$ cat config.mk
export PLATFORM = ihp-sg13g2
export DESIGN_NAME = pwm_capture
export DESIGN_NICKNAME = d
export VERILOG_FILES = /design/src/rtl/pwm_capture.sv
export SDC_FILE = /design/constraint.sdc
export NUM_CORES = 1
export LEC_CHECK = 0
export BUFFER_PORTS_ARGS = -buffer_cell sg13g2_buf_2
export CORE_UTILIZATION = 55
export CTS_CLUSTER_SIZE = 6
export DETAILED_ROUTE_END_ITERATION = 8
export PLACE_DENSITY = 0.86
export SYNTH_ARGS = -nofsm -noshare
export SYNTH_HDL_FRONTEND = slang
export SYNTH_SLANG_ARGS = --single-unit
$ cat constraint.sdc
create_clock -name clk -period 1.3 [get_ports clk]
set_clock_uncertainty 0.15 [all_clocks]
set_input_delay 0.065 -clock clk [delete_from_list [all_inputs] [get_ports clk]]
set_output_delay 0.065 -clock clk [all_outputs]
set_load 0.01 [all_outputs]
$ cat src/rtl/pwm_capture.sv
// pwm_capture: reader side of the multi-channel PWM driver.
// Measures each channel's high-time (in clocks) over one hsync-delimited
// period, snapshots all counts at hsync and streams them out one word per
// channel, channel 0 first, on a valid/ready port.
//
// Ports:
//   clk        - single clock, rising edge
//   rst        - synchronous active-low reset
//   hsync      - single-cycle period-start pulse
//   pwm_in     - PWM lines, bit i = channel i
//   out_valid  - out_data/out_chan hold a valid word
//   out_ready  - downstream accepts the word when high with out_valid
//   out_data   - measured high-time of channel out_chan
//   out_chan   - channel index of out_data
//   frame_done - one-cycle pulse after the last channel word is accepted
//   overrun    - one-cycle pulse when an hsync snapshot is dropped
//
// Optional feature macro: PWM_CAPTURE_SYNC_EN
//   defined   - pwm_in and hsync each pass through a two-flop synchronizer
//   undefined - inputs used directly (same-clock source)
module pwm_capture #(
  parameter int unsigned DWIDTH = 8,
  parameter int unsigned STAGE  = 8,
  localparam int unsigned CW    = (STAGE > 1) ? $clog2(STAGE) : 1
) (
  input  logic              clk,
  input  logic              rst,
  input  logic              hsync,
  input  logic [0:STAGE-1]  pwm_in,
  output logic              out_valid,
  input  logic              out_ready,
  output logic [DWIDTH-1:0] out_data,
  output logic [CW-1:0]     out_chan,
  output logic              frame_done,
  output logic              overrun
);

  localparam logic [DWIDTH-1:0] HC_MAX = '1;
  localparam logic [CW-1:0]     LAST_IDX = CW'(STAGE - 1);

  typedef enum logic {
    S_IDLE = 1'b0,
    S_SEND = 1'b1
  } state_t;

  logic [0:STAGE-1] w_pwm;
  logic             w_hsync;

  // Input stage: optional two-flop synchronizers with equal delay on both paths
`ifdef PWM_CAPTURE_SYNC_EN
  logic [0:STAGE-1] r_pwm_s1;
  logic [0:STAGE-1] r_pwm_s2;
  logic             r_hs_s1;
  logic             r_hs_s2;

  always_ff @(posedge clk) begin
    if (!rst) begin
      r_pwm_s1 <= '0;
      r_pwm_s2 <= '0;
      r_hs_s1  <= 1'b0;
      r_hs_s2  <= 1'b0;
    end else begin
      r_pwm_s1 <= pwm_in;
      r_pwm_s2 <= r_pwm_s1;
      r_hs_s1  <= hsync;
      r_hs_s2  <= r_hs_s1;
    end
  end

  assign w_pwm   = r_pwm_s2;
  assign w_hsync = r_hs_s2;
`else
  assign w_pwm   = pwm_in;
  assign w_hsync = hsync;
`endif

  logic [DWIDTH-1:0] r_hc   [STAGE];
  logic [DWIDTH-1:0] r_snap [STAGE];
  logic              r_armed;

  state_t            r_state;
  state_t            w_state_nxt;
  logic [CW-1:0]     r_idx;
  logic [CW-1:0]     w_idx_nxt;

  logic              r_out_valid;
  logic [DWIDTH-1:0] r_out_data;
  logic [CW-1:0]     r_out_chan;
  logic              r_frame_done;
  logic              r_overrun;

  logic              w_out_valid_nxt;
  logic [DWIDTH-1:0] w_out_data_nxt;
  logic [CW-1:0]     w_out_chan_nxt;
  logic              w_frame_done_nxt;
  logic              w_overrun_nxt;

  logic              w_accept;
  logic              w_last;
  logic              w_free;
  logic              w_snap_take;
  logic              w_drop;

  // High-time counters: hsync restarts the count with the hsync-cycle sample
  always_ff @(posedge clk) begin
    if (!rst) begin
      for (int i = 0; i < int'(STAGE); i++) begin
        r_hc[i] <= '0;
      end
    end else begin
      for (int i = 0; i < int'(STAGE); i++) begin
        if (w_hsync) begin
          r_hc[i] <= DWIDTH'(w_pwm[i]);
        end else if (w_pwm[i] && (r_hc[i] != HC_MAX)) begin
          r_hc[i] <= r_hc[i] + DWIDTH'(1);
        end
      end
    end
  end

  // The first hsync after reset only opens the first full period
  always_ff @(posedge clk) begin
    if (!rst) begin
      r_armed <= 1'b0;
    end else if (w_hsync) begin
      r_armed <= 1'b1;
    end
  end

  // Snapshot captures counts from before the hsync restart
  always_ff @(posedge clk) begin
    if (!rst) begin
      for (int i = 0; i < int'(STAGE); i++) begin
        r_snap[i] <= '0;
      end
    end else if (w_snap_take) begin
      for (int i = 0; i < int'(STAGE); i++) begin
        r_snap[i] <= r_hc[i];
      end
    end
  end

  // Beat handshake and buffer-availability decode
  assign w_accept    = r_out_valid && out_ready;
  assign w_last      = (r_idx == LAST_IDX);
  assign w_free      = (r_state == S_IDLE) || (w_accept && w_last);
  assign w_snap_take = w_hsync && r_armed && w_free;
  assign w_drop      = w_hsync && r_armed && !w_free;

  // FSM state register
  always_ff @(posedge clk) begin
    if (!rst) begin
      r_state <= S_IDLE;
      r_idx   <= '0;
    end else begin
      r_state <= w_state_nxt;
      r_idx   <= w_idx_nxt;
    end
  end

  // FSM next-state and next-output decode
  always_comb begin
    w_state_nxt      = r_state;
    w_idx_nxt        = r_idx;
    w_frame_done_nxt = 1'b0;
    w_overrun_nxt    = w_drop;
    w_out_valid_nxt  = 1'b0;
    w_out_data_nxt   = '0;
    w_out_chan_nxt   = '0;

    unique case (r_state)
      S_IDLE: begin
        if (w_snap_take) begin
          w_state_nxt = S_SEND;
          w_idx_nxt   = '0;
        end
      end
      S_SEND: begin
        if (w_accept) begin
          if (w_last) begin
            w_frame_done_nxt = 1'b1;
            w_idx_nxt        = '0;
            // hsync coinciding with the last accept starts the next frame seamlessly
            w_state_nxt      = w_snap_take ? S_SEND : S_IDLE;
          end else begin
            w_idx_nxt = r_idx + CW'(1);
          end
        end
      end
      default: begin
        w_state_nxt = S_IDLE;
        w_idx_nxt   = '0;
      end
    endcase

    if (w_state_nxt == S_SEND) begin
      w_out_valid_nxt = 1'b1;
      w_out_chan_nxt  = w_idx_nxt;
      // A fresh snapshot is not yet in r_snap, so forward channel 0 from the counter
      w_out_data_nxt  = w_snap_take ? r_hc[0] : r_snap[w_idx_nxt];
    end
  end

  // Registered outputs
  always_ff @(posedge clk) begin
    if (!rst) begin
      r_out_valid  <= 1'b0;
      r_out_data   <= '0;
      r_out_chan   <= '0;
      r_frame_done <= 1'b0;
      r_overrun    <= 1'b0;
    end else begin
      r_out_valid  <= w_out_valid_nxt;
      r_out_data   <= w_out_data_nxt;
      r_out_chan   <= w_out_chan_nxt;
      r_frame_done <= w_frame_done_nxt;
      r_overrun    <= w_overrun_nxt;
    end
  end

  assign out_valid  = r_out_valid;
  assign out_data   = r_out_data;
  assign out_chan   = r_out_chan;
  assign frame_done = r_frame_done;
  assign overrun    = r_overrun;

endmodule

== Word-level counts from Yosys, hierarchy flattened ==
Memory sizes are Yosys's and may differ from the RTL's. A register that Yosys moved wholly into a read port is not among the register bits.
Index checks and enable logic that the tools add are counted.
Storage, ports and cells
  bits in registers: 11
  RAM bits: 128
  bits of input ports: 12
  output and inout port bits: 14
  logic and storage cells: 142
  memories kept: 2
Memories
  r_hc: depth 8, width 8, read ports 8, clocked after memory_dff 0, write ports 8, RTL line 77  | logic [DWIDTH-1:0] r_hc [STAGE];
  r_snap: depth 8, width 8, read ports 1, clocked after memory_dff 1, write ports 8, RTL line 78  | logic [DWIDTH-1:0] r_snap [STAGE];
Operators by class
  add/sub/neg operators: 9
  equal/unequal tests: 9
  mux-type cells: 72
  bitwise operators: 25
  reductions and logical operators: 18
Operator list (count)
  $mux W8: 24
  $add A8 B1 Y8 const B: 8
  $ne A8 B8 Y1 const B: 8
  $mux W1: 43
  $or A1 B1 Y1: 24
  $logic_and A1 B1 Y1: 13
  $mux W3: 3
  $pmux W3 S2: 1
  $add A3 B1 Y3 const B: 1
  $eq A3 B3 Y1 const B: 1
  $reduce_and A3 Y1: 1
  $logic_not A1 Y1: 2
  $pmux W1 S2: 1
  $reduce_and A2 Y1: 1
  $logic_or A1 B1 Y1: 1
  $not A1 Y1: 1

== Logic depth before layout (Yosys ltp) ==
Gate-level depths: netlist of run 1.
  depth after elaboration: 10
  gate-level depth with buffers: 9
  gate-level depth less buffers: 6

== Worst setup path before layout of run 1 ==
Ideal clock, no wire load.
  path type: register to register
  start point: register r_out_valid (netlist: out_valid)
  end point: register r_out_data[2] (netlist: out_data[2])
  setup time: 0.136 ns
  arrival: 1.010 ns
  required time: 1.014 ns
  path slack: 0.004 ns
  cell stages (with the launch flop): 9
  buffers on the path: 3
  clock period less this slack: 1.296 ns
  cells stage by stage: dfrbpq_1 > buf_4 > a21o_1 > nand3_1 > and2_1 > buf_2 > buf_4 > a221oi_1 > a221oi_1
Between the ends
  cells in the longest elaborated chain, start to end: 10
  elaborated cells on any way between the ends: 13
  classes of those cells: mux: 7; reduce/logical: 6
RTL lines
  start, declared: RTL line 86  | logic r_out_valid;
  start signal, assigned: RTL line 213  | r_out_valid <= w_out_valid_nxt;
  $logic_and A1 B1 Y1 *: RTL line 144  | assign w_accept = r_out_valid && out_ready;
  $logic_and A1 B1 Y1: RTL line 146  | assign w_free = (r_state == S_IDLE) || (w_accept && w_last);
  $logic_or A1 B1 Y1: RTL line 146
  $logic_and A1 B1 Y1: RTL line 147  | assign w_snap_take = w_hsync && r_armed && w_free;
  $mux W1: RTL line 173, 184
  $mux W1: RTL line 180  | if (w_last) begin
  $mux W1: RTL line 179  | if (w_accept) begin
  $pmux W1 S2: RTL line 171  | unique case (r_state)
  $reduce_and A2 Y1 (no line)
  $logic_not A1 Y1 (no line)
  end signal, assigned: RTL line 214  | r_out_data <= w_out_data_nxt;
  end, declared: RTL line 87  | logic [DWIDTH-1:0] r_out_data;
Mark *: on every way between the ends. The rest lies on a longest branch, timed or not.
A chain may end at the register's enable or synchronous reset.

== Worst setup path in the final report of run 1 ==
  start point: register r_idx[0]
  end point: register r_out_data[3] (netlist: out_data[3])
Between the ends
  cells in the longest elaborated chain, start to end: 10
  elaborated cells on any way between the ends: 15
  classes of those cells: add/sub: 1; eq/ne: 1; mux: 8; reduce/logical: 5
RTL lines
  start, declared: RTL line 83  | logic [CW-1:0] r_idx;
  start signal, assigned: RTL line 157  | r_idx <= w_idx_nxt;
  $eq A3 B3 Y1: RTL line 145  | assign w_last = (r_idx == LAST_IDX);
  $logic_and A1 B1 Y1: RTL line 146
  $logic_or A1 B1 Y1: RTL line 146
  $logic_and A1 B1 Y1: RTL line 147
  $mux W1: RTL line 173, 184
  $mux W1: RTL line 180
  $mux W1: RTL line 179
  $pmux W1 S2: RTL line 171
  $reduce_and A2 Y1 (no line)
  $logic_not A1 Y1 (no line)
Parallel ways exist; a longest one is shown, timed or not.

==> impl_results.md, run 1 <==
* Outcome: complete, but fails checks
* Failing checks: max-fanout violations, negative setup slack
* Routed WL at 38.5 mm
* Hold Vio Cnt, Final at 0
* Area of the die at 0.0360 mm^2
* Post-DRT Antenna Nets at 0
* Largest net degree at the start of global routing at 17
* Ranking of synthesized cells by area: dfrbpq_1, nand2_1, o21ai_1, nor2_1, xor2_1
* CTS tree: done
* CTS buffer count at 49
* # diodes at 0
* Post-Syn Area per Cell at 16.9 um^2
* Final Cell Area at 0.0185 mm^2
* Crit. Startpoint: r_idx[0]
* # Taps at 0
* Cell taking the most area after synthesis: dfrbpq_1
* Worst-Margin Slew at 0.348 ns
* FF-to-FF path depth at 8
* Top-area cell type share of the netlist area at 0.544
* Max-fanout violation count at 1
* Hold path startpoint: hsync
* Die H at 190 um
* Nets@finish at 1154
* 1st-iter DRT viols at 935
* Detail Placement HPWL at 17.4 mm
* Highest clock rate at 0.632 GHz
* CP Capture Type: register
* Slew Limit Fails at 0
* Clock-pin transition on the worst setup and hold timing paths at 0.03 ns
* Synth Flop Type: dfrbpq_1
* Startpoint types: register
* Hold path depth at 5
* Starting Density at 0.565
* #FFs+latches synth at 146
* Cell variety after synth at 33
* R2R setup slack at -0.28 ns
* DP Area at 0.0149 mm^2
* Grt ovf at 0
* Max-cap viol count at 0
* First-pass GRT wire length at 45.0 mm
* Leak Pwr at 502 nW
* Metal4 WL at 6.20 mm
* GRT Util Overall at 0.110
* Root Buffer: buf_8
* CP Data Required Time at 1.37 ns
* Site row count at 40
* CORE AREA at 0.0233 mm^2
* Final setup viols at 82
* Clk sink count at 146
* Number of global-route vias before repair at 6595
* Clock latency at the later pin of the worst-skew pair at 0.38 ns
* Synth warn at 1
* Wire length on Metal2 at 18.5 mm
* Initial antenna violation count at 0
* Metal3 WL at 13.6 mm
* Io pins at 26
* Fin crit period at 1.58 ns
* CP Max Fanout at 5
* Max clock buf depth at 3
* Routability congestion estimate at 0.455
* Crit path arrival time at 1.65 ns
* Post-synthesis cell count at 778
* Post-route DRC at 0
* PD cells at 661 mW/mm^2
* Seq/Total Area, Yosys at 0.544
* Hold crit path type: input pin to register
* Mapped Area at 0.0132 mm^2
* RSZ-0062 raised after global routing: yes
* Worst ir drop on vdd at 0.0146 V
* Input/output buffers at 25
* Slew HR at 0.861
* Setup WS pre-CTS at -0.258 ns
* Critical setup path kind: register to register
* DRT Pass-1 Iters at 5
* Fill cell count at 693
* Reg2reg start: r_idx[0]
* Vias/cell at 6.62
* Vias at 7634
* Layout cell share with drive strength beyond 1 at 0.214
* Die W at 190 um
* Area grow syn2layout at 40.7%
* Setup WS post-layout at -0.281 ns
* Period utilization at 1.22
* DR WL/cell at 33.4 um
* H-tree Lvls at 5
[cell usage in the layout (no fill, tap or decap), types with 7 or more instances in the layout]
| cell type | netlist | final |
|---|---|---|
| a21oi_1 | 19 | 14 |
| a21oi_2 | 2 | 7 |
| a221oi_1 | 23 | 23 |
| a22oi_1 | 7 | 7 |
| and2_1 | 16 | 14 |
| buf_1 | 16 | 100 |
| buf_16 | 0 | 36 |
| buf_2 | 14 | 53 |
| buf_8 | 11 | 59 |
| dfrbpq_1 | 146 | 142 |
| dlygate4sd3_1 | 0 | 11 |
| inv_1 | 26 | 40 |
| mux2_1 | 19 | 19 |
| nand2_1 | 168 | 102 |
| nand2_2 | 2 | 68 |
| nand2b_1 | 7 | 7 |
| nand3_1 | 34 | 34 |
| nand4_1 | 11 | 11 |
| nor2_1 | 79 | 76 |
| nor3_1 | 15 | 11 |
| o21ai_1 | 85 | 85 |
| tiehi | 1 | 146 |
| xnor2_1 | 10 | 10 |
| xor2_1 | 32 | 32 |
[flip-flops by register name, indices dropped and copies added (netlist names)]
register / flops
out_chan: 3
r_idx: 3
out_data: 8
r_hc: 64
r_snap: 64
overrun: 1
frame_done: 1
r_armed: 1
out_valid: 1
[metal layers]
metal	share of wire	GRT usage
Metal2	0.48	0.289
Metal3	0.35	0.152
Metal4	0.16	0.0175
Metal5	0.0061	0
[where the power goes]
part | internal, mW | total, mW | switching, mW
Sequential | 6.14 | 6.17 | 0.0294
Combinational | 0.275 | 0.622 | 0.347
Clock | 3.68 | 5.44 | 1.76
[critical path: stages, from the launching register on]
cell      delay, ns
dfrbpq_2       0.22
buf_2          0.10
buf_2          0.09
xnor2_1        0.20
nor2_1         0.09
o21ai_1        0.14
and2_1         0.13
a221oi_1       0.11
nor4_1         0.19
[path summary, 6_finish.rpt]
path | to
setup / recovery | out_data[3]
hold / removal | r_hc[1][8]
setup reg to reg | out_data[3]
hold reg to reg | r_snap[4][0]
[logic make-up (layout without fill, tap and decap cells)]
logic type / count (synthesis) / count (layout) / synth area share
muxes: 19 / 19 / 0.0262
DFF: 146 / 146 / 0.544
AOI/OAI and AO/OA: 140 / 140 / 0.109
xor gates and xnor gates: 42 / 42 / 0.0464
and+or+nand+nor: 358 / 358 / 0.220
other: 1 / 146 / 0.000552
buffers and inverters: 72 / 303 / 0.0545
[cell type report]
cell class,instances,area [um^2],share of cell area
Sequential cell,146,7160,0.387
Multi-Input combinational cell,559,5600,0.303
Timing Repair Buffer,214,2960,0.160
Clock buffer,49,1500,0.0813
Tie cell,146,1060,0.0573
Inverter,26,142,0.00765
Clock inverter,14,76.2,0.00412
[synthesized netlist by cell type, types with 16 or more instances]
library cell and count:
dfrbpq_1 146, and2_1 16, buf_1 16, a21oi_1 19, mux2_1 19, o21ai_1 85, a221oi_1 23, nand2_1 168
inv_1 26, nand3_1 34, nor2_1 79, xor2_1 32
[through the flow]
stage | TNS [ns] | hold WS (ns) | power (mW) | cells | util
after floorplan | 0 | 0.0201 | 6.46 | 923 | -
after global placement | -0.633 | 0.115 | 6.56 | 1023 | 0.640
after detailed placement | -3.70 | 0.119 | 6.57 | 1025 | 0.640
after CTS | -0.378 | 0.0451 | 11.9 | 1122 | 0.735
after global routing | -11.73 | 0.119 | 12.5 | 1154 | 0.794
final | -6.16 | 0.0806 | 12.2 | 1154 | 0.794
[repair_timing]
item,CTS,global route
hold endpoints to repair,75,0
pin swaps,15,44
hold buffers,12,0
gates resized for setup,46,159
setup buffers,24,47
endpoints found under the setup margin,63,87
(Power assumes the default switching activity.)
==> run 2, diff against run 1 <==
PLACE_DENSITY = 0.78   (was 0.86)
==> run 2 against run 1 <==
The run still ends with max-fanout violations, negative setup slack unresolved. Fmax is 6.4% higher. Critical path depth stayed put. Clock power is 2% lower. Critical endpoint unchanged. Sequential share of layout area is 0.72 points higher.
==> impl_results.md, run 2 (synthesis results as in run 1) <==
* Leak Pwr at 488 nW
* Hold worst-path end: r_hc[1][24]
* Input/output buffers at 25
* # diodes at 0
* Die H at 190 um
* Flop pwr share at 0.513
* Slew HR at 0.885
* Post-DRT Antenna Nets at 0
* Setup WS post-layout at -0.186 ns
* RSZ-0062 raised after global routing: yes
* Commonest non-fill, non-tap cells in the layout: tiehi, dfrbpq_1, nand2_1
* Final Cell Area at 0.0182 mm^2
* Worst-Margin Slew at 0.289 ns
* First-pass GRT wire length at 38.4 mm
* PD cells at 662 mW/mm^2
* # Taps at 0
* Fin crit period at 1.49 ns
* Critical setup path kind: register to register
* FF-to-FF path depth at 8
* GRT Util Overall at 0.0917
* Layout cell share with drive strength beyond 1 at 0.194
* Hold crit path type: input pin to register
* CTS buffer count at 49
* Root Buffer: buf_8
* Cell internal pwr at 10.1 mW
* Vias at 6515
* Leading cell type in the layout, fill and taps excluded: tiehi
* Area of the die at 0.0360 mm^2
* Area grow syn2layout at 38.1%
* Die W at 190 um
* Clk sink count at 146
* Starting Density at 0.565
* Sw power at 1.96 mW
* Detail Placement HPWL at 17.1 mm
* Routed WL at 28.2 mm
* Clock latency at the later pin of the worst-skew pair at 0.37 ns
* Slew Limit Fails at 0
* Vias/cell at 5.83
* Startpoint types: register
* Clock-pin transition on the worst setup and hold timing paths at 0.03 ns
* Reg2reg start: r_idx[0]
* Switching fraction of total power at 0.163
* Grt ovf at 0
* DRT Pass-1 Iters at 7
* Nets@finish at 1118
* Final setup viols at 51
* Routability congestion estimate at 0.486
* H-tree Lvls at 5
* Hold Vio Cnt, Final at 0
* Core Util, Final at 0.780
* Period utilization at 1.14
* Site row count at 40
* Hold slack at 0.129 ns
* Clock share of power at 0.442
* Highest clock rate at 0.673 GHz
* Number of global-route vias before repair at 6059
* Tot Pwr at 12.0 mW
* 1st-iter DRT viols at 511
* Initial antenna violation count at 0
* Outcome: complete, but fails checks
* Gate power share at 0.045
* Crit Reg-Reg Endpoint: out_data[3]
* CTS tree: done
* Largest net degree at the start of global routing at 17
* DR WL/cell at 25.2 um
* Hold path depth at 4
* Worst ir drop on vdd at 0.00486 V
* Hold path startpoint: pwm_in[7]
* Max clock buf depth at 3
* CP Max Fanout at 5
* Post-route DRC at 0
* Max-cap viol count at 0
* CP Data Required Time at 1.39 ns
* R2R setup slack at -0.19 ns
* Failing checks: max-fanout violations, negative setup slack
* Io pins at 26
* CP Capture Type: register
* Crit path arrival time at 1.58 ns
* DP Area at 0.0149 mm^2
* CORE AREA at 0.0233 mm^2
* Max-fanout violation count at 1
-- run 2: worst max path at each step --
stage / startpoint / end / slack (ns) / cells past startpoint
3_3_place_gp: r_idx[0] / out_data[6] / -0.05 / 7
2_1_floorplan: out_valid / out_data[2] / 0.004 / 8
3_5_place_dp: r_idx[0] / out_data[6] / -0.09 / 7
6_report: r_idx[0] / out_data[3] / -0.19 / 8
4_1_cts: r_idx[0] / out_data[5] / -0.04 / 8
5_1_grt: r_idx[0] / out_data[3] / -0.24 / 8
-- run 2: worst max-delay path: stages (launching register included) --
cell and delay, ns:
dfrbpq_2 0.20, buf_4 0.11, nand2_2 0.09, nor3_1 0.18, buf_1 0.14, a21oi_2 0.06, and2_1 0.09, a221oi_1 0.25
nor4_2 0.09
-- run 2: repair_timing --
action,in CTS,in global routing
pin swaps,14,14
endpoints found under the setup margin,51,71
setup buffers,9,18
gates resized for setup,15,139
hold buffers,13,0
endpoints found under the hold margin,80,0
-- run 2: layout make-up --
class,count,area [um^2]
clock buffers,49,1500
clock inverters,14,76.2
fillers,855,5130
inverters,26,142
multi-input cells,559,5550
flip-flops and latches,146,7160
tie cells,146,1060
repair buffers,178,2670
-- run 2: layer usage --
metal / GRT usage / up-vias / routed length, um
Metal4: 0 / 0 / 2150
Metal3: 0.142 / 314 / 11100
Metal2: 0.235 / 2931 / 15000
Metal5: 0 / - / 0
Metal1: - / 3270 / -
-- run 2: through the flow --
stage / TNS [ns] / instances / setup slack, ns
final: -2.06 / 1118 / -0.186
after global routing: -7.85 / 1118 / -0.242
after CTS: -0.242 / 1101 / -0.0393
after detailed placement: -1.37 / 1016 / -0.0917
after global placement: -0.336 / 1016 / -0.0475
after floorplan: 0 / 923 / 0.00367
-- run 2: power by group through the flow --
| stage | registers, mW | logic [mW] | clock network, mW |
|---|---|---|---|
| CTS | 6.16 | 0.397 | 5.32 |
| detailed placement | 6.21 | 0.367 | 0 |
| global route | 6.16 | 0.584 | 5.57 |
| global placement | 6.21 | 0.361 | 0 |
| floorplan | 6.21 | 0.257 | 0 |
| finish | 6.16 | 0.542 | 5.32 |
==> run 3, diff against run 2 <==
MAX_ROUTING_LAYER = Metal4   (was not set)
TNS_END_PERCENT = 10   (was not set)
==> run 3 against run 2 <==
Routed wire length decreased by 15%. Cell area shrank 6.9%. Critical path type unchanged. Global-route usage rose by 3.5 points. Sequential cell count unchanged. Core utilization fell by 5.4 points. Via count decreased by 7.8%. The run still ends with max-fanout violations, negative setup slack unresolved. Sequential power barely moved. Cell count decreased by 1.5%. Combinational power shrank 23%.
==> impl_results.md, run 3 (synthesis results as in run 1) <==
* Outcome: complete, but fails checks
* Failing checks: max-fanout violations, negative setup slack
* Reg2reg start: r_idx[0]
* Max-cap viol count at 0
* GRT Util Overall at 0.127
* Metal4 WL at 846 um
* Vias/cell at 5.46
* Setup WS pre-CTS at -0.0917 ns
* Routed WL at 24.0 mm
* Detail Placement HPWL at 17.1 mm
* Period utilization at 1.06
* Metal3 WL at 10.3 mm
* Post-route DRC at 0
* RSZ-0062 raised after global routing: yes
* Hold crit path type: input pin to register
* FF-to-FF path depth at 7
* Hold Vio Cnt, Final at 0
* Crit Reg-Reg Endpoint: out_data[2]
* Setup TNS Final at -0.640 ns
* Fin crit period at 1.38 ns
* Die W at 190 um
* Vias at 6009
* Clock latency at the later pin of the worst-skew pair at 0.38 ns
* CTS buffer count at 49
* DRT Pass-1 Iters at 4
* Leading cell type in the layout, fill and taps excluded: nand2_1
* Area of the die at 0.0360 mm^2
* PD cells at 701 mW/mm^2
* CTS tree: done
* Final setup viols at 19
* # diodes at 0
* Layout cell share with drive strength beyond 1 at 0.131
* Root Buffer: buf_8
* Fill cell count at 1045
* First-pass GRT wire length at 38.4 mm
* Clock-pin transition on the worst setup and hold timing paths at 0.03 ns
* Max clock buf depth at 3
* Crit path arrival time at 1.46 ns
* Worst-Margin Slew at 0.273 ns
* Nets@finish at 1101
* Non-filler instance count after layout at 1101
* Commonest non-fill, non-tap cells in the layout: nand2_1, tiehi, dfrbpq_1
* Starting Density at 0.565
* Number of global-route vias before repair at 6069
* Initial antenna violation count at 0
* Post-placement cell count at 1016
* Routability congestion estimate at 0.598
* Worst ir drop on vdd at 0.0222 V
* Area occupied by multi-input gates at 0.00534 mm^2
* Input/output buffers at 25
* Post-DRT Antenna Nets at 0
* CP endpoint: out_data[2]
* Site row count at 40
* 1st-iter DRT viols at 364
* CP Data Required Time at 1.38 ns
* Slew HR at 0.891
* Leak Pwr at 508 nW
* Slew Limit Fails at 0
* Startpoint types: register
* Crit. Startpoint: r_idx[0]
* Wire length on Metal2 at 12.9 mm
* Clk sink count at 146
* Critical setup path kind: register to register
* CORE AREA at 0.0233 mm^2
* Largest net degree at the start of global routing at 17
* Setup WS post-layout at -0.0803 ns
* Die H at 190 um
* CP Capture Type: register
* R2R setup slack at -0.08 ns
* Grt ovf at 0
* Highest clock rate at 0.724 GHz
* CP Max Fanout at 8
* Core Util, Final at 0.726
* Tot Pwr at 11.9 mW
* Area grow syn2layout at 28.7%
* DR WL/cell at 21.8 um
* Io pins at 26
* Max-fanout violation count at 1
* H-tree Lvls at 5
* Register area at 0.00716 mm^2
* # Taps at 0
run 3: cell types whose count changed in the layout (fill, tap and decap cells not counted):
cell and change:
nand2_1 +58, nand2_2 -58, a21oi_1 +1, buf_4 +3, buf_1 -3, buf_16 -24, buf_2 +9, buf_8 -2
a21oi_2 -1
run 3: routing by layer:
| layer | global-route usage | vias to the layer above | share of wire |
|---|---|---|---|
| Metal5 | - | - | 0 |
| Metal4 | 0 | 0 | 0.035 |
| Metal3 | 0.142 | 146 | 0.43 |
| Metal1 | - | 3229 | - |
| Metal2 | 0.235 | 2634 | 0.54 |
run 3: cell type report:
class                   count  area share
clock buffers              49      0.0889
clock inverters            14     0.00450
inverters                  26     0.00836
multi-input cells         559       0.315
flip-flops and latches    146       0.423
tie cells                 146      0.0626
repair buffers            161      0.0969
run 3: power by group:
part	switching (mW)	internal, mW
Clock	1.60	3.68
Sequential	0.0226	6.14
Combinational	0.251	0.169
Total	1.88	9.99
run 3: per-stage QoR:
stage	hold WS [ns]	cell area (um^2)
detailed placement	0.124	14900
floorplan	0.0201	14200
finish	0.0307	16900
CTS	0.0131	16800
global placement	0.120	14900
global route	0.0350	16900
run 3: timing repair:
| item | in CTS | in global routing |
|---|---|---|
| resized for setup | 10 | 27 |
| hold buffers | 13 | 0 |
| setup buffers | 5 | 4 |
| pin swaps | 11 | 16 |
| endpoints found under the setup margin | 51 | 68 |
| gates cloned | 0 | 0 |
| endpoints found under the hold margin | 81 | 0 |
run 3: worst min-delay path by stage:
stage              start          end  slack (ns)  cells past startpoint
2_1_floorplan  pwm_in[4]   r_hc[1][4]        0.02                      2
3_3_place_gp   pwm_in[7]  r_hc[1][24]        0.12                      3
3_5_place_dp   pwm_in[7]  r_hc[1][24]        0.12                      3
4_1_cts        out_ready  out_data[4]        0.01                      6
5_1_grt        out_ready  out_data[4]        0.04                      6
6_report       out_ready  out_data[4]        0.03                      6
run 3: critical path: stages (launching register included):
cell,delay [ns]
dfrbpq_2,0.19
nand3_1,0.10
xnor2_1,0.12
a22oi_1,0.17
buf_4,0.19
nand2_1,0.08
a221oi_1,0.11
a221oi_1,0.11
